`config.mk`:
```
export PLATFORM = asap7
export DESIGN_NAME = uart_bus_responder_flat
export DESIGN_NICKNAME = d
export VERILOG_FILES = /design/src/rtl/uart_pkg.sv /design/src/rtl/uart_bus_responder_if.sv /design/src/rtl/uart_bit_timer.sv /design/src/rtl/uart_bus_responder.sv /design/src/flat_wrapper.sv
export SDC_FILE = /design/constraint.sdc
export NUM_CORES = 1
export LEC_CHECK = 0
export ABC_CLOCK_PERIOD_IN_PS = 330
export BUFFER_PORTS_ARGS = -buffer_cell BUFx4_ASAP7_75t_R
export CORE_MARGIN = 2.5
export CORE_UTILIZATION = 30
export CORNER = BC
export CTS_CLUSTER_SIZE = 14
export DETAILED_ROUTE_END_ITERATION = 6
export GPL_TIMING_DRIVEN = 0
export PLACE_DENSITY = 0.58
export SLEW_MARGIN = 20
export SYNTH_ARGS = -nofsm -noshare
export SYNTH_HDL_FRONTEND = slang
export SYNTH_SLANG_ARGS = --single-unit
```
`constraint.sdc`:
```
# times in ps, capacitances in fF
create_clock -name clk -period 330 [get_ports clk]
set_clock_uncertainty 20 [all_clocks]
set_input_delay 82.5 -clock clk [delete_from_list [all_inputs] [get_ports clk]]
set_output_delay 82.5 -clock clk [all_outputs]
set_load 2 [all_outputs]
```
`src/rtl/uart_pkg.sv`:
```
// Shared definitions for the memory-mapped UART: FSM state encoding,
// line levels, frame geometry and the decoder's address map.
package uart_pkg;

    // Both the transmitter and receiver walk the same four phases of an 8N1 frame.
    typedef enum logic [1:0] {
        ST_IDLE  = 2'd0,
        ST_START = 2'd1,
        ST_DATA  = 2'd2,
        ST_STOP  = 2'd3
    } uart_state_e;

    localparam logic UART_IDLE_LEVEL = 1'b1;
    localparam int   DATA_BITS       = 8;

    // Addresses the peripheral decoder uses to select this block.
    localparam logic [31:0] UART_TX_ADDR    = 32'h1001_002C;
    localparam logic [31:0] UART_RX_ADDR    = 32'h1001_0030;
    localparam logic [31:0] UART_BUSY_ADDR  = 32'h1001_0034;
    localparam logic [31:0] UART_READY_ADDR = 32'h1001_0038;

endpackage

```
`src/rtl/uart_bus_responder_if.sv`:
```
// Bus-side signals between the peripheral decoder (master) and the UART
// responder (slave).
//
// Handshake: a transmit request is valid while enable_SendTx & MemWrite is
// high; the responder is ready only while UART_BUSY is low. A request is
// taken on its rising edge when ready, and a request that is held, or that
// arrives while busy, is dropped rather than queued. reset_UART_READY is a
// level acknowledge for the received byte and never blocks.
interface uart_bus_responder_if;
    logic        enable_SendTx;
    logic        MemWrite;
    logic [31:0] HWDATA;
    logic        reset_UART_READY;
    logic [7:0]  HRDATA_UART;
    logic        UART_BUSY;
    logic        UART_READY;
    logic        FRAME_ERR;

    modport master (
        output enable_SendTx, MemWrite, HWDATA, reset_UART_READY,
        input  HRDATA_UART, UART_BUSY, UART_READY, FRAME_ERR
    );

    modport slave (
        input  enable_SendTx, MemWrite, HWDATA, reset_UART_READY,
        output HRDATA_UART, UART_BUSY, UART_READY, FRAME_ERR
    );
endinterface

```
`src/rtl/uart_bit_timer.sv`:
```
// Bit-period timer: counts 0..CLKS_PER_BIT-1 and pulses tick on the last
// count, or on the last count of half a period when half is set (used to
// land on the middle of a start bit). Held at zero while clear is high.
module uart_bit_timer #(
    parameter int CLKS_PER_BIT = 434
) (
    input  logic clk,
    input  logic reset,
    input  logic clear,
    input  logic half,
    output logic tick
);

    localparam int W = $clog2(CLKS_PER_BIT);
    localparam logic [W-1:0] FULL_LAST = W'(CLKS_PER_BIT - 1);
    localparam logic [W-1:0] HALF_LAST = W'(CLKS_PER_BIT / 2 - 1);

    logic [W-1:0] count;

    assign tick = ~clear & (count == (half ? HALF_LAST : FULL_LAST));

    // Free-run within a bit, reload to zero at every bit boundary.
    always_ff @(posedge clk) begin
        if (reset || clear) begin
            count <= '0;
        end else if (tick) begin
            count <= '0;
        end else begin
            count <= count + 1'b1;
        end
    end

endmodule

```
`src/rtl/uart_bus_responder.sv`:
```
// Memory-mapped 8N1 UART: serialises a byte written to UART_TX onto tx and
// deserialises frames from rx into HRDATA_UART with BUSY/READY/FRAME_ERR
// status for the decoder's read mux. Transmitter and receiver are independent.
module uart_bus_responder
    import uart_pkg::*;
#(
    parameter int CLKS_PER_BIT = 434
) (
    input  logic                   clk,
    input  logic                   reset,
    uart_bus_responder_if.slave    bus,
    input  logic                   rx,
    output logic                   tx,
    output uart_state_e            tx_state_dbg,
    output uart_state_e            rx_state_dbg
);

    localparam logic [2:0] LAST_BIT = 3'(DATA_BITS - 1);

    // ---------------- transmitter ----------------
    uart_state_e tx_state, tx_state_next;
    logic [2:0]  tx_bit_idx, tx_bit_idx_next;
    logic [7:0]  tx_shift;
    logic        tx_tick;
    logic        tx_d;
    logic        tx_busy_q;
    logic        send_req, send_req_q, tx_accept;
    logic        unused_hwdata_hi;

    assign send_req         = bus.enable_SendTx & bus.MemWrite;
    assign tx_accept        = send_req & ~send_req_q & (tx_state == ST_IDLE);
    assign unused_hwdata_hi = ^bus.HWDATA[31:8];

    uart_bit_timer #(.CLKS_PER_BIT(CLKS_PER_BIT)) u_tx_timer (
        .clk   (clk),
        .reset (reset),
        .clear (tx_state == ST_IDLE),
        .half  (1'b0),
        .tick  (tx_tick)
    );

    // TX next state; the line level is derived from the state being entered
    // so the registered tx lines up with the state change.
    always_comb begin
        tx_state_next   = tx_state;
        tx_bit_idx_next = tx_bit_idx;
        tx_d            = UART_IDLE_LEVEL;
        case (tx_state)
            ST_IDLE: begin
                if (tx_accept) begin
                    tx_state_next   = ST_START;
                    tx_bit_idx_next = '0;
                end
            end
            ST_START: begin
                if (tx_tick) begin
                    tx_state_next   = ST_DATA;
                    tx_bit_idx_next = '0;
                end
            end
            ST_DATA: begin
                if (tx_tick) begin
                    if (tx_bit_idx == LAST_BIT) begin
                        tx_state_next = ST_STOP;
                    end else begin
                        tx_bit_idx_next = tx_bit_idx + 1'b1;
                    end
                end
            end
            ST_STOP: begin
                if (tx_tick) begin
                    tx_state_next = ST_IDLE;
                end
            end
            default: tx_state_next = ST_IDLE;
        endcase
        case (tx_state_next)
            ST_START: tx_d = 1'b0;
            ST_DATA:  tx_d = tx_shift[tx_bit_idx_next];
            default:  tx_d = UART_IDLE_LEVEL;
        endcase
    end

    // TX state register.
    always_ff @(posedge clk) begin
        if (reset) begin
            tx_state   <= ST_IDLE;
            tx_bit_idx <= '0;
        end else begin
            tx_state   <= tx_state_next;
            tx_bit_idx <= tx_bit_idx_next;
        end
    end

    // TX datapath: byte capture on acceptance, registered line and busy flag.
    always_ff @(posedge clk) begin
        if (reset) begin
            tx         <= UART_IDLE_LEVEL;
            tx_busy_q  <= 1'b0;
            tx_shift   <= '0;
            send_req_q <= 1'b0;
        end else begin
            send_req_q <= send_req;
            tx         <= tx_d;
            tx_busy_q  <= (tx_state_next != ST_IDLE);
            if (tx_accept) begin
                tx_shift <= bus.HWDATA[7:0];
            end
        end
    end

    // ---------------- receiver ----------------
    logic [1:0]  rx_sync;
    logic        rx_s;
    uart_state_e rx_state, rx_state_next;
    logic [2:0]  rx_bit_idx, rx_bit_idx_next;
    logic [7:0]  rx_shift;
    logic        rx_tick;
    logic        rx_shift_en, rx_done_ok, rx_done_err;
    logic [7:0]  rx_data_q;
    logic        rx_ready_q, frame_err_q;

    assign rx_s = rx_sync[1];

    // Two-flop synchroniser for the asynchronous serial input.
    always_ff @(posedge clk) begin
        if (reset) begin
            rx_sync <= {2{UART_IDLE_LEVEL}};
        end else begin
            rx_sync <= {rx_sync[0], rx};
        end
    end

    uart_bit_timer #(.CLKS_PER_BIT(CLKS_PER_BIT)) u_rx_timer (
        .clk   (clk),
        .reset (reset),
        .clear (rx_state == ST_IDLE),
        .half  (rx_state == ST_START),
        .tick  (rx_tick)
    );

    // RX next state and sampling strobes; every sample is taken at mid-bit.
    always_comb begin
        rx_state_next   = rx_state;
        rx_bit_idx_next = rx_bit_idx;
        rx_shift_en     = 1'b0;
        rx_done_ok      = 1'b0;
        rx_done_err     = 1'b0;
        case (rx_state)
            ST_IDLE: begin
                if (!rx_s) begin
                    rx_state_next = ST_START;
                end
            end
            ST_START: begin
                if (rx_tick) begin
                    if (rx_s) begin
                        rx_state_next = ST_IDLE;
                    end else begin
                        rx_state_next   = ST_DATA;
                        rx_bit_idx_next = '0;
                    end
                end
            end
            ST_DATA: begin
                if (rx_tick) begin
                    rx_shift_en = 1'b1;
                    if (rx_bit_idx == LAST_BIT) begin
                        rx_state_next = ST_STOP;
                    end else begin
                        rx_bit_idx_next = rx_bit_idx + 1'b1;
                    end
                end
            end
            ST_STOP: begin
                if (rx_tick) begin
                    rx_state_next = ST_IDLE;
                    rx_done_ok    = rx_s;
                    rx_done_err   = ~rx_s;
                end
            end
            default: rx_state_next = ST_IDLE;
        endcase
    end

    // RX state register.
    always_ff @(posedge clk) begin
        if (reset) begin
            rx_state   <= ST_IDLE;
            rx_bit_idx <= '0;
        end else begin
            rx_state   <= rx_state_next;
            rx_bit_idx <= rx_bit_idx_next;
        end
    end

    // RX datapath: LSB-first shift, byte hand-off and status flags. A byte
    // completing in the same cycle as the acknowledge keeps READY set.
    always_ff @(posedge clk) begin
        if (reset) begin
            rx_shift    <= '0;
            rx_data_q   <= '0;
            rx_ready_q  <= 1'b0;
            frame_err_q <= 1'b0;
        end else begin
            if (rx_shift_en) begin
                rx_shift <= {rx_s, rx_shift[7:1]};
            end
            if (rx_done_ok) begin
                rx_data_q  <= rx_shift;
                rx_ready_q <= 1'b1;
            end else if (bus.reset_UART_READY) begin
                rx_ready_q  <= 1'b0;
                frame_err_q <= 1'b0;
            end
            if (rx_done_err) begin
                frame_err_q <= 1'b1;
            end
        end
    end

    assign bus.HRDATA_UART = rx_data_q;
    assign bus.UART_BUSY   = tx_busy_q;
    assign bus.UART_READY  = rx_ready_q;
    assign bus.FRAME_ERR   = frame_err_q;
    assign tx_state_dbg    = tx_state;
    assign rx_state_dbg    = rx_state;

endmodule

```
`src/flat_wrapper.sv`:
```
// flat-port wrapper written by rule: the top's interface ports become plain ports
module uart_bus_responder_flat import uart_pkg::*;
#(
    parameter int CLKS_PER_BIT = 434
)
  (clk, reset, rx, tx, tx_state_dbg, rx_state_dbg, bus_enable_SendTx, bus_MemWrite, bus_HWDATA, bus_reset_UART_READY, bus_HRDATA_UART, bus_UART_BUSY, bus_UART_READY, bus_FRAME_ERR);
  uart_bus_responder_if bus_i ();
  input  logic clk;
  input  logic reset;
  input  logic rx;
  output logic tx;
  output uart_state_e tx_state_dbg;
  output uart_state_e rx_state_dbg;
  input wire logic [$bits(bus_i.enable_SendTx)-1:0] bus_enable_SendTx;
  input wire logic [$bits(bus_i.MemWrite)-1:0] bus_MemWrite;
  input wire logic [$bits(bus_i.HWDATA)-1:0] bus_HWDATA;
  input wire logic [$bits(bus_i.reset_UART_READY)-1:0] bus_reset_UART_READY;
  output wire logic [$bits(bus_i.HRDATA_UART)-1:0] bus_HRDATA_UART;
  output wire logic [$bits(bus_i.UART_BUSY)-1:0] bus_UART_BUSY;
  output wire logic [$bits(bus_i.UART_READY)-1:0] bus_UART_READY;
  output wire logic [$bits(bus_i.FRAME_ERR)-1:0] bus_FRAME_ERR;
  assign bus_i.enable_SendTx = bus_enable_SendTx;
  assign bus_i.MemWrite = bus_MemWrite;
  assign bus_i.HWDATA = bus_HWDATA;
  assign bus_i.reset_UART_READY = bus_reset_UART_READY;
  assign bus_HRDATA_UART = bus_i.HRDATA_UART;
  assign bus_UART_BUSY = bus_i.UART_BUSY;
  assign bus_UART_READY = bus_i.UART_READY;
  assign bus_FRAME_ERR = bus_i.FRAME_ERR;
  uart_bus_responder #(.CLKS_PER_BIT(CLKS_PER_BIT)) u_core (.clk(clk), .reset(reset), .bus(bus_i), .rx(rx), .tx(tx), .tx_state_dbg(tx_state_dbg), .rx_state_dbg(rx_state_dbg));
endmodule
```
=== Word-level counts from Yosys, hierarchy flattened ===
Index checks and enable logic that the tools add are counted.

* Add/subtract/negate cells: 4
* $lt $le $gt $ge: 1
* Equality and inequality tests: 20
* Multiplexer cells: 37
* Bitwise gates (word level): 9
* Reductions and logical operators: 13

{| class="wikitable"
|+ Operators with widths
! kind !! count
|-
| 3-bit 2-to-1 mux || 8
|-
| 2-bit 2-to-1 mux || 11
|-
| 9-bit by 1-bit adder with 9-bit output, second input constant || 2
|-
| 2-bit case mux with 4 select lines || 2
|-
| 1-bit 2-to-1 mux || 11
|-
| 2-bit equality test, second input constant || 5
|-
| 5-bit AND reduction || 2
|-
| 9-bit equality test || 1
|-
| 9-bit equality test, second input constant || 1
|-
| 9-bit 2-to-1 mux || 1
|-
| 3-bit case mux with 3 select lines || 1
|-
| 2-bit by 1-bit inequality test with 1-bit output, second input constant || 4
|-
| 2-bit inequality test, second input constant || 4
|-
| 2-bit nonzero test || 4
|-
| 3-bit by 1-bit adder with 3-bit output, second input constant || 2
|-
| 2-bit by 1-bit equality test with 1-bit output, second input constant || 3
|-
| 3-bit equality test, second input constant || 2
|-
| 3-bit case mux with 2 select lines || 1
|-
| 1-bit AND || 5
|-
| 2-bit zero test || 2
|-
| 3-bit by 4-bit less-than comparator with 1-bit output, second input constant || 1
|-
| 1-bit inverter || 4
|-
| 2-bit OR reduction || 2
|-
| 1-bit binary-select mux with 3-bit select || 1
|-
| other kinds (3) || 4
|}

* Register bits after elaboration: 59
* Input bits: 38
* Output and inout bits: 16
* Logic and storage cells: 99

=== Longest topological paths before layout ===
Gate-level depths: netlist of the first run.

* Depth in word-level cells: 8
* Gate-level depth with buffers: 8
* Mapped depth without buffers: 7

=== Hierarchy ===
From an unflattened synthesis of the first run, not the netlist that was laid out.

* Cell total of the unflattened synthesis: 313
* Area, all modules: 41.276 um^2

{| class="wikitable"
|+ By module, submodules not included
! module !! instances !! cells each !! area an instance (um^2) !! seq. area each (um^2)
|-
| uart_bus_responder || 1 || 221 || 28.941 || 11.956
|-
| uart_bit_timer || 2 || 46 || 6.167 || 2.624
|}

=== Worst setup path before layout of the first run ===
Ideal clock, no wire load.

* Path type: input-to-reg
* From: input bus_MemWrite
* To: register u_core.tx
* Library setup time: 6.5 ps
* Arrival: 238.1 ps
* Data required time: 303.5 ps
* Slack: 65.3 ps
* Cell stages on the path: 7
* Path buffers: 0
* Cell sequence: AND4x2 NAND2x2 AND2x2 AO21x2 OA211x2 OA211x2 AO211x2

* Longest elaborated chain between the ends: 8
* Elaborated cells between the ends (all ways): 12
* Classes of those cells: eq/ne (2); mux (7); bitwise (3)

{| class="wikitable"
|+ Ends and longest elaborated chain
! item !! line !! source
|-
| start, declared || flat_wrapper.sv:15 || <nowiki>input wire logic [$bits(bus_i.MemWrite)-1:0] bus_MemWrite;</nowiki>
|-
| 1-bit AND (*) || uart_bus_responder.sv:30 || <nowiki>assign send_req = bus.enable_SendTx & bus.MemWrite;</nowiki>
|-
| 1-bit AND (*) (2 in a row) || uart_bus_responder.sv:31 || <nowiki>assign tx_accept = send_req & ~send_req_q & (tx_state == ST_IDLE);</nowiki>
|-
| 3-bit 2-to-1 mux || uart_bus_responder.sv:50 || <nowiki>if (tx_accept) begin</nowiki>
|-
| 3-bit case mux with 3 select lines || uart_bus_responder.sv:48 || <nowiki>case (tx_state)</nowiki>
|-
| 1-bit binary-select mux with 3-bit select || uart_bus_responder.sv:79 || <nowiki>ST_DATA: tx_d = tx_shift[tx_bit_idx_next];</nowiki>
|-
| 1-bit 2-to-1 mux (implied by the code) || uart_bus_responder.sv:79 ||
|-
| 1-bit case mux with 2 select lines (*) || uart_bus_responder.sv:77 || <nowiki>case (tx_state_next)</nowiki>
|-
| end signal, assigned || uart_bus_responder.sv:104 || <nowiki>tx <= tx_d;</nowiki>
|-
| end, declared || uart_bus_responder.sv:13 || <nowiki>output logic tx,</nowiki>
|}

Mark *: on every way between the ends. The rest lies on a longest branch, timed or not. The select of a mux whose other input is x is not followed.
A chain may end at the register's enable or synchronous reset.

=== Worst setup path after layout of the first run ===
* From: register u_core.rx_state[1] (netlist: u_core.rx_state_dbg[1])
* To: output rx_state_dbg[1]

{| class="wikitable"
|+ RTL lines
! item !! line !! source
|-
| start, declared || uart_bus_responder.sv:115 || <nowiki>uart_state_e rx_state, rx_state_next;</nowiki>
|-
| start signal, assigned || uart_bus_responder.sv:192 || <nowiki>rx_state <= rx_state_next;</nowiki>
|-
| end, declared || flat_wrapper.sv:13 || <nowiki>output uart_state_e rx_state_dbg;</nowiki>
|}

No word-level cell between the ends.

==> results.yml, run 1 <==
power_and_ir_drop:
  ir_drop_v: 0.002454
  p_leak_nw: 30.72
  p_per_area_nw_per_um2: 11160
yosys:
  yosysWarnings: 1
  synth.cell_area_um2: 40.11
  synth_top_area_share_pct: 42.89
  yosysTopAreaCell: "DFFHQNx1"
  syn_inst: 312
  yosysSeqAreaShare_pct: 42.89
  avgSynthCellArea_um2: 0.1286
  ys_types: 34
  synth_area_leaders: "DFFHQNx1, OA211x2, NAND2x1"
  synthesis.nets: 350
  synth_seq_cells: 59
drt:
  dr.pass1.iters: 2
  drc_errors: 0
  dr.first_iter.drc_count: 77
  via_per_inst: 6.161
  vias: 2711
  ant_nets: 0
  detail_route.wl_per_cell_um: 1.689
  finalWirelength_um: 743
clocking:
  worstSkewPairLatency_ps: 46
  cts_sinks: 59
  clk_pin_slew_ps: 16
  cts_tree: "built"
  cts_buffers: 9
  root_buffer: "BUFx4"
  cts_hold_buf: 0
  cts_max_level: 3
  cts_resized: 0
  cts_setup_buffers: 0
  clockBufferDepth: 2
critical_path:
  worst_setup_path_start_kind: "flop"
  cp.arrival_ps: 150
  path_delay_family: "buffers and inverters"
  path_max_fanout: 8
  critPathMaxStageDelay_ps: 36
  cp_slowest_cell: "DFFHQNx1"
  cp_cell_sequence: "BUFx2 -> INVx1 -> BUFx4"
  end_kind: "output pin"
  worst-path-buf-inv: 3
  path_class: "flop to output pin"
  required_ps: 228
sta:
  slew-limit-headroom_pct: 77.08
  period_needed_ps: 252.4
  setup_ws_ps: 77.61
  finalSetupViolCount: 0
  finalSetupTns_ps: 0
  timing.final.hold_violations: 0
  finalCritPeriodShare_pct: 76.48
  fmax_mhz: 3962
  drv_slew: 0
  rsz0062_at_grt: "no"
  max_slew.worst_pin.slew_ps: 73.36
global_routing:
  grt_usage_pct: 3.365
  grt_pass1_wl_um: 1199
  grt_max_degree: 11
  grt_pass1_vias: 2513
  grt-ovfl-total: 0
floorplanning:
  io_pins: 54
  die_area_um2: 274.3
  num_rows: 42
  die_w_um: 16.56
  coreArea_um2: 130.4
  die_h_um: 16.56
  initial_core_util_pct: 30.75
finish:
  drive_above_1_share_pct: 37.64
  antenna_cells: 0
  syn2layout_area_growth_pct: 17.37
  final_nets: 389
run:
  maxCapViolations: 0
placement:
  hpwl_um: 554.9
  globalplace.congestion: 0.5056
  place_ws_ps: 39.73
  io_buffers: 28
worst_hold_path:
  hold_path.class: "flop to flop"
run_status:
  status: "finished clean"
[final cells by class]
class	instances	area [um^2]
fill	664	83.35
multi-input combinational	192	19.84
sequential	59	17.20
timing repair buffer	28	2.858
tap	84	2.449
inverter	51	2.260
clock buffer	13	1.414
buffer	10	0.8019
clock inverter	3	0.2479
[per-stage QoR]
stage	power [W]	hold WS [ps]	utilization [%]	area, um^2	std cells
after global placement	0.0003258	10.78	34.82	45.42	424
after floorplan	0.0003148	10.38	-	40.11	312
after detailed placement	0.0003259	11.06	34.82	45.42	424
final	0.0005256	9.826	36.09	47.08	440
after CTS	0.0005297	9.842	36.09	47.08	440
after global routing	0.0005392	11.25	36.09	47.08	440
[cells by family (layout without fill, tap and decap cells)]
| kind of cell | count (synthesis) | in the layout | share of synthesized area [%] |
|---|---|---|---|
| flip-flops | 59 | 59 | 42.89 |
| AO/OA/AOI/OAI | 77 | 77 | 21.74 |
| XOR/XNOR | 7 | 7 | 2.799 |
| buffers and inverters | 61 | 105 | 7.634 |
| AND/OR/NAND/NOR | 108 | 108 | 24.94 |
[flip-flops by register name (all words and copies together) (netlist names)]
name / count
u_core.bus.FRAME_ERR: 1
u_core.bus.HRDATA_UART: 8
u_core.bus.UART_BUSY: 1
u_core.bus.UART_READY: 1
u_core.rx_bit_idx: 3
u_core.rx_shift: 8
u_core.rx_state_dbg: 2
u_core.rx_sync: 2
u_core.send_req_q: 1
u_core.tx: 1
u_core.tx_bit_idx: 3
u_core.tx_shift: 8
u_core.tx_state_dbg: 2
u_core.u_rx_timer.count: 9
u_core.u_tx_timer.count: 9
[synth_stat cells]
cell type / count
AND3x1: 20
OAI22x1: 1
AOI21x1: 3
OA33x2: 1
NAND2x1: 31
OR5x1: 1
AND5x2: 1
AOI211x1: 2
BUFx6f: 1
INVx1: 49
XNOR2x2: 1
BUFx2: 9
AO32x1: 1
AO21x2: 1
NAND3x1: 1
DFFHQNx1: 59
AO21x1: 25
AND2x2: 15
INVx2: 2
OR2x2: 10
OA22x2: 1
NOR2x1: 6
OR4x1: 5
AO31x2: 1
AO211x2: 2
NAND2x2: 1
OAI21x1: 2
OR3x1: 11
AND4x2: 1
OA21x2: 5
AND5x1: 1
AND4x1: 4
XOR2x2: 6
OA211x2: 32
[power breakdown]
group          internal, W   total, W  switching (W)
registers         0.000275   0.000280     0.00000416
logic            0.0000197  0.0000367      0.0000171
clock network     0.000105   0.000209       0.000104
[final timing paths]
| check | from | endpoint | slack, ps | cells past startpoint |
|---|---|---|---|---|
| max | u_core.rx_state_dbg[1]$_SDFFE_PP0P_ | rx_state_dbg[1] | 78 | 3 |
| max reg2reg | u_core.tx_state_dbg[0]$_SDFF_PP0_ | u_core.tx$_SDFF_PP1_ | 80 | 7 |
| min reg2reg | u_core.rx_sync[0]$_SDFF_PP1_ | u_core.rx_sync[1]$_SDFF_PP1_ | 10 | 1 |
| min | u_core.rx_sync[0]$_SDFF_PP1_ | u_core.rx_sync[1]$_SDFF_PP1_ | 10 | 1 |
[layer usage]
| layer | wire (um) | global-route usage, % | share of wire (%) | vias up |
|---|---|---|---|---|
| M1 | - | - | - | 1138 |
| M2 | 317 | 7.309 | 43 | 1458 |
| M3 | 339 | 6.050 | 46 | 93 |
| M4 | 49 | 1.602 | 6.6 | 22 |
| M5 | 35 | 1.548 | 4.7 | 0 |
| M6 | 0 | 0 | 0 | 0 |
| M7 | 0 | 0 | 0 | - |
[placed cells by master, fill, tap and decap left out, types with 2 or more instances in the layout]
cell type	Yosys	final
INVx1	49	49
OR3x1	11	11
OAI21x1	2	2
AND4x1	4	4
NAND2x1	31	31
NOR2x1	6	6
AO211x2	2	2
OR4x1	5	5
OA21x2	5	5
DFFHQNx1	59	59
AND2x2	15	15
OR2x2	10	10
AOI211x1	2	2
XOR2x2	6	6
INVx2	2	2
OA211x2	32	32
AOI21x1	3	3
AND3x1	20	20
AO21x1	25	25
BUFx2	9	11
BUFx4	0	37
INVx3	0	2
No activity file was read; power rests on OpenSTA's default activity.
==> run 2, diff against run 1 <==
--- a/config.mk
+++ b/config.mk
@@ -5,7 +5,7 @@
 export SDC_FILE = /design/constraint.sdc
 export NUM_CORES = 1
 export LEC_CHECK = 0
-export ABC_CLOCK_PERIOD_IN_PS = 330
+export ABC_CLOCK_PERIOD_IN_PS = 240
 export BUFFER_PORTS_ARGS = -buffer_cell BUFx4_ASAP7_75t_R
 export CORE_MARGIN = 2.5
 export CORE_UTILIZATION = 30
==> constraint.sdc (replaced) <==
# times in ps, capacitances in fF
create_clock -name clk -period 240 [get_ports clk]
set_clock_uncertainty 20 [all_clocks]
set_input_delay 60 -clock clk [delete_from_list [all_inputs] [get_ports clk]]
set_output_delay 60 -clock clk [all_outputs]
set_load 2 [all_outputs]
==> results.yml, run 2 (synthesis gave the netlist of run 1 again) <==
run_status:
  status: "finished clean"
worst_hold_path:
  hp-start: "bus_enable_SendTx"
  hold_path.class: "primary input to flop"
  whs_path_depth: 2
  hold_end: "u_core.send_req_q$_SDFF_PP0_"
critical_path:
  worst_setup_path_start_kind: "flop"
  r2r-end: "u_core.tx$_SDFF_PP1_"
  path_max_fanout: 4
  r2r_cells: 7
  cp.arrival_ps: 263
  crit_top_cell: "OA211x2"
  critPathMaxStageDelay_ps: 46
  required_ps: 263
  cp_slowest_cell: "DFFHQNx1"
  reg2reg_slack_ps: 0.5
  rr_startpoint: "u_core.u_tx_timer.count[5]$_SDFF_PP0_"
  end_kind: "flop"
  path_class: "flop to flop"
  cp_cell_sequence: "OR2x2 -> OR5x1 -> OA33x2 -> AO21x1 -> OA211x2 -> OA211x2 -> AO211x2"
drt:
  via_per_inst: 6.121
  vias: 2730
  dr.first_iter.drc_count: 72
  dr.pass1.iters: 4
  detail_route.wl_per_cell_um: 1.711
  drc_errors: 0
  finalWirelength_um: 763
  ant_nets: 0
power_and_ir_drop:
  ir_drop_v: 0.003877
  p_leak_nw: 32.15
  p_total_w: 0.0007767
  p_per_area_nw_per_um2: 16130
finish:
  nFillCells: 646
  final_cell_count_no_fill: 446
  fin_area_um2: 48.16
  drive_above_1_share_pct: 39.78
  top_regs: "u_core.u_rx_timer.count (9), u_core.u_tx_timer.count (9)"
  syn2layout_area_growth_pct: 20.06
  final_nets: 395
  final_common_cell: "DFFHQNx1"
  mostFrequentLayoutCells: "DFFHQNx1, INVx1, BUFx4"
  antenna_cells: 0
sta:
  slew-limit-headroom_pct: 82.95
  fmax_mhz: 4175
  setup_ws_ps: 0.4907
  drv_slew: 0
  rsz0062_at_grt: "yes"
  period_needed_ps: 239.5
  finalCritPeriodShare_pct: 99.80
  holdWs_ps: 9.334
  max_slew.worst_pin.slew_ps: 54.57
  timing.final.hold_violations: 0
  finalSetupViolCount: 0
floorplanning:
  initial_core_util_pct: 30.75
  num_rows: 42
  die_w_um: 16.56
  io_pins: 54
  die_h_um: 16.56
  coreArea_um2: 130.4
  die_area_um2: 274.3
global_routing:
  grt-ovfl-total: 0
  grt_pass1_wl_um: 1239
  grt_pass1_vias: 2538
  grt_usage_pct: 3.483
  grt_max_degree: 11
placement:
  hpwl_um: 556.5
  place_ws_ps: -27.17
  io_buffers: 28
  globalplace.congestion: 0.4999
  placed_cells: 424
  place_area_um2: 45.42
clocking:
  cts_max_level: 3
  cts_tree: "built"
  cts_hold_buf: 0
  root_buffer: "BUFx4"
  clockBufferDepth: 2
  cts_buffers: 9
  cts_sinks: 59
  worstSkewPairLatency_ps: 46
  clk_pin_slew_ps: 15
run:
  maxCapViolations: 0
run 2: changes by cell type in the layout (fill, tap and decap cells not counted):
cell | before | now
DFFHQNx2 | 0 | 2
BUFx12 | 1 | 3
NAND2x1 | 31 | 29
BUFx2 | 11 | 8
INVx5 | 1 | 0
BUFx4f | 1 | 2
BUFx3 | 0 | 6
NAND2x2 | 1 | 3
DFFHQNx1 | 59 | 57
BUFx6f | 1 | 2
run 2: how the worst max path moves through the flow:
| stage | from | endpoint | slack [ps] |
|---|---|---|---|
| 2_1_floorplan | bus_enable_SendTx | u_core.tx$_SDFF_PP1_ | -1 |
| 3_3_place_gp | bus_enable_SendTx | u_core.tx$_SDFF_PP1_ | -27 |
| 3_5_place_dp | bus_enable_SendTx | u_core.tx$_SDFF_PP1_ | -27 |
| 4_1_cts | u_core.u_tx_timer.count[0]$_SDFF_PP0_ | u_core.tx$_SDFF_PP1_ | 0.2 |
| 5_1_grt | u_core.u_tx_timer.count[5]$_SDFF_PP0_ | u_core.tx$_SDFF_PP1_ | -3 |
| 6_report | u_core.u_tx_timer.count[5]$_SDFF_PP0_ | u_core.tx$_SDFF_PP1_ | 0.5 |
run 2: timing repair:
| action | 4_1_cts | 5_1_grt |
|---|---|---|
| endpoints found under the setup margin | 2 | 7 |
| gates resized for setup | 4 | 1 |
| pin swaps | 0 | 2 |
| setup buffers | 1 | 5 |
run 2: critical path, delay by kind of cell (launching register included):
kind	cells	cell delay (ps)
AND/OR/NAND/NOR	2	55
flip-flops	1	46
AO/OA/AOI/OAI	5	115
run 2: cell type report:
cell class	instances	area (um^2)	share of cell area [%]
multi-input cells	192	19.96	41.45
flip-flops and latches	59	17.23	35.79
repair buffers	34	3.441	7.145
well taps	84	2.449	5.086
inverters	51	2.260	4.693
clock buffers	14	1.852	3.845
plain buffers	10	0.8165	1.695
clock inverters	2	0.1458	0.3028
run 2: per-stage QoR:
stage,setup TNS (ps),util [%]
finish,0,36.92
CTS,0,36.53
floorplan,-1.218,-
global placement,-32.24,34.82
detailed placement,-32.37,34.82
global route,-3.406,36.92
run 2: layer usage:
layer / routed length, um / track usage [%]
M2: 329 / 7.572
M3: 361 / 6.233
M4: 35 / 1.152
M5: 35 / 2.155
M6: 0 / 0
M7: 0 / 0
run 2: where the power goes:
part | internal, W | switching, W | leakage [nW]
Clock | 0.000197 | 0.000143 | 1.64
Combinational | 0.0000288 | 0.0000238 | 20.8
Sequential | 0.000379 | 0.00000574 | 9.70
Total | 0.000605 | 0.000172 | 32.2
==> run 3, diff against run 2 <==
--- a/config.mk
+++ b/config.mk
@@ -14,6 +14,7 @@
 export DETAILED_ROUTE_END_ITERATION = 6
 export GPL_TIMING_DRIVEN = 0
 export PLACE_DENSITY = 0.58
+export REMOVE_ABC_BUFFERS = 1
 export SLEW_MARGIN = 20
 export SYNTH_ARGS = -nofsm -noshare
 export SYNTH_HDL_FRONTEND = slang
==> results.yml, run 3 (synthesis gave the netlist of run 1 again) <==
critical_path:
  worst_setup_path_start_kind: "flop"
  r2r_cells: 7
  r2r-end: "u_core.tx$_SDFF_PP1_"
  cp.arrival_ps: 263
  crit_path_end: "u_core.tx$_SDFF_PP1_"
  reg2reg_slack_ps: 2
  startpoint: "u_core.u_tx_timer.count[5]$_SDFF_PP0_"
  rr_startpoint: "u_core.u_tx_timer.count[5]$_SDFF_PP0_"
  end_kind: "flop"
  path_max_fanout: 4
  required_ps: 265
  path_class: "flop to flop"
sta:
  rsz0062_at_grt: "yes"
  finalSetupViolCount: 0
  finalCritPeriodShare_pct: 99.08
  timing.final.hold_violations: 0
  max_slew.worst_pin.slew_ps: 168.8
  drv_slew: 0
  finalSetupTns_ps: 0
  fmax_mhz: 4205
  period_needed_ps: 237.8
  slew-limit-headroom_pct: 47.24
finish:
  drive_above_1_share_pct: 40.34
  final_common_cell: "DFFHQNx1"
  top_regs: "u_core.u_rx_timer.count (9), u_core.u_tx_timer.count (9)"
  nFillCells: 642
  antenna_cells: 0
  final_nets: 390
  mostFrequentLayoutCells: "DFFHQNx1, INVx1, BUFx4"
  syn2layout_area_growth_pct: 20.86
drt:
  dr.first_iter.drc_count: 49
  topRoutingLayerUsed: "M5"
  m4_length_um: 54
  detail_route.wl_per_cell_um: 1.685
  dr.pass1.iters: 4
  via_per_inst: 6.134
  vias: 2705
  wl_m2_um: 307
  drc_errors: 0
  finalWirelength_um: 743
  wl_m3_um: 357
  ant_nets: 0
floorplanning:
  num_rows: 42
  coreArea_um2: 130.4
  die_w_um: 16.56
  initial_core_util_pct: 30.75
  die_h_um: 16.56
  io_pins: 54
  die_area_um2: 274.3
placement:
  globalplace.congestion: 0.4730
  hpwl_um: 528.3
  io_buffers: 29
power_and_ir_drop:
  p_per_area_nw_per_um2: 17950
  p_total_w: 0.0008700
  ir_drop_v: 0.004784
  p_leak_nw: 32.53
global_routing:
  grt-ovfl-total: 0
  grt_pass1_vias: 2516
  grt_max_degree: 37
  grt_pass1_wl_um: 1202
  grt_usage_pct: 3.389
run:
  maxCapViolations: 0
clocking:
  cts_max_level: 3
  cts_tree: "built"
  clk_pin_slew_ps: 17
  worstSkewPairLatency_ps: 47
  root_buffer: "BUFx4"
  clockBufferDepth: 2
  cts_sinks: 59
  cts_hold_buf: 0
  cts_buffers: 9
run_status:
  status: "finished clean"
worst_hold_path:
  hold_path.class: "primary input to flop"
run 3: cell count changes in the layout (fill, tap and decap cells not counted), sizes merged:
cell,delta
BUF,-7
INV,+2
run 3: where the power goes:
part	internal, W	switching [W]	leakage (nW)
combinational	0.0000311	0.0000246	20.4
clock	0.000267	0.000164	2.35
sequential	0.000378	0.00000524	9.79
run 3: final cells by class:
class	instances	area, um^2	share of cell area (%)
multi-input cells	192	19.99	41.23
flip-flops and latches	59	17.26	35.61
repair buffers	39	3.893	8.030
well taps	84	2.449	5.053
inverters	51	2.274	4.692
clock buffers	12	2.231	4.602
clock inverters	4	0.3791	0.7820
run 3: per-layer routing:
metal / track usage (%) / up-vias
M1: - / 1140
M2: 6.961 / 1459
M3: 6.222 / 80
M4: 2.037 / 26
M5: 1.417 / 0
M6: 0 / 0
M7: 0 / -
run 3: worst min path at each step:
stage | from | to | slack [ps] | cells after the start
after CTS | bus_enable_SendTx | u_core.send_req_q$_SDFF_PP0_ | 5 | 2
final | bus_enable_SendTx | u_core.send_req_q$_SDFF_PP0_ | 7 | 2
after floorplan | u_core.rx_sync[0]$_SDFF_PP1_ | u_core.rx_sync[1]$_SDFF_PP1_ | 10 | 1
after detailed placement | u_core.rx_sync[0]$_SDFF_PP1_ | u_core.rx_sync[1]$_SDFF_PP1_ | 11 | 1
after global routing | bus_enable_SendTx | u_core.send_req_q$_SDFF_PP0_ | 4 | 2
after global placement | u_core.rx_sync[0]$_SDFF_PP1_ | u_core.rx_sync[1]$_SDFF_PP1_ | 11 | 1
run 3: critical path, stage by stage (launching register included):
cell and delay [ps]:
DFFHQNx1 47, OR2x2 20, OR5x1 35, OA33x2 33
AO21x1 17, OA211x2 25, OA211x2 22, AO211x2 17
run 3: repair_timing:
action                                  in CTS  in global routing
setup buffers                                4                  6
gates cloned                                 0                  0
endpoints found under the hold margin        0                  0
pin swaps                                    2                  2
endpoints found under the setup margin      10                  4
resized for setup                            4                  5
run 3: per-stage QoR:
step / hold slack, ps / cells / utilization (%) / area, um^2 / setup slack (ps)
global placement: 10.99 / 415 / 34.28 / 44.72 / -44.93
CTS: 5.451 / 435 / 36.68 / 47.84 / -1.278
floorplan: 10.38 / 302 / - / 39.31 / -13.57
detailed placement: 10.93 / 415 / 34.28 / 44.72 / -45.28
global route: 4.309 / 441 / 37.17 / 48.48 / -3.160
finish: 7.060 / 441 / 37.17 / 48.48 / 2.197
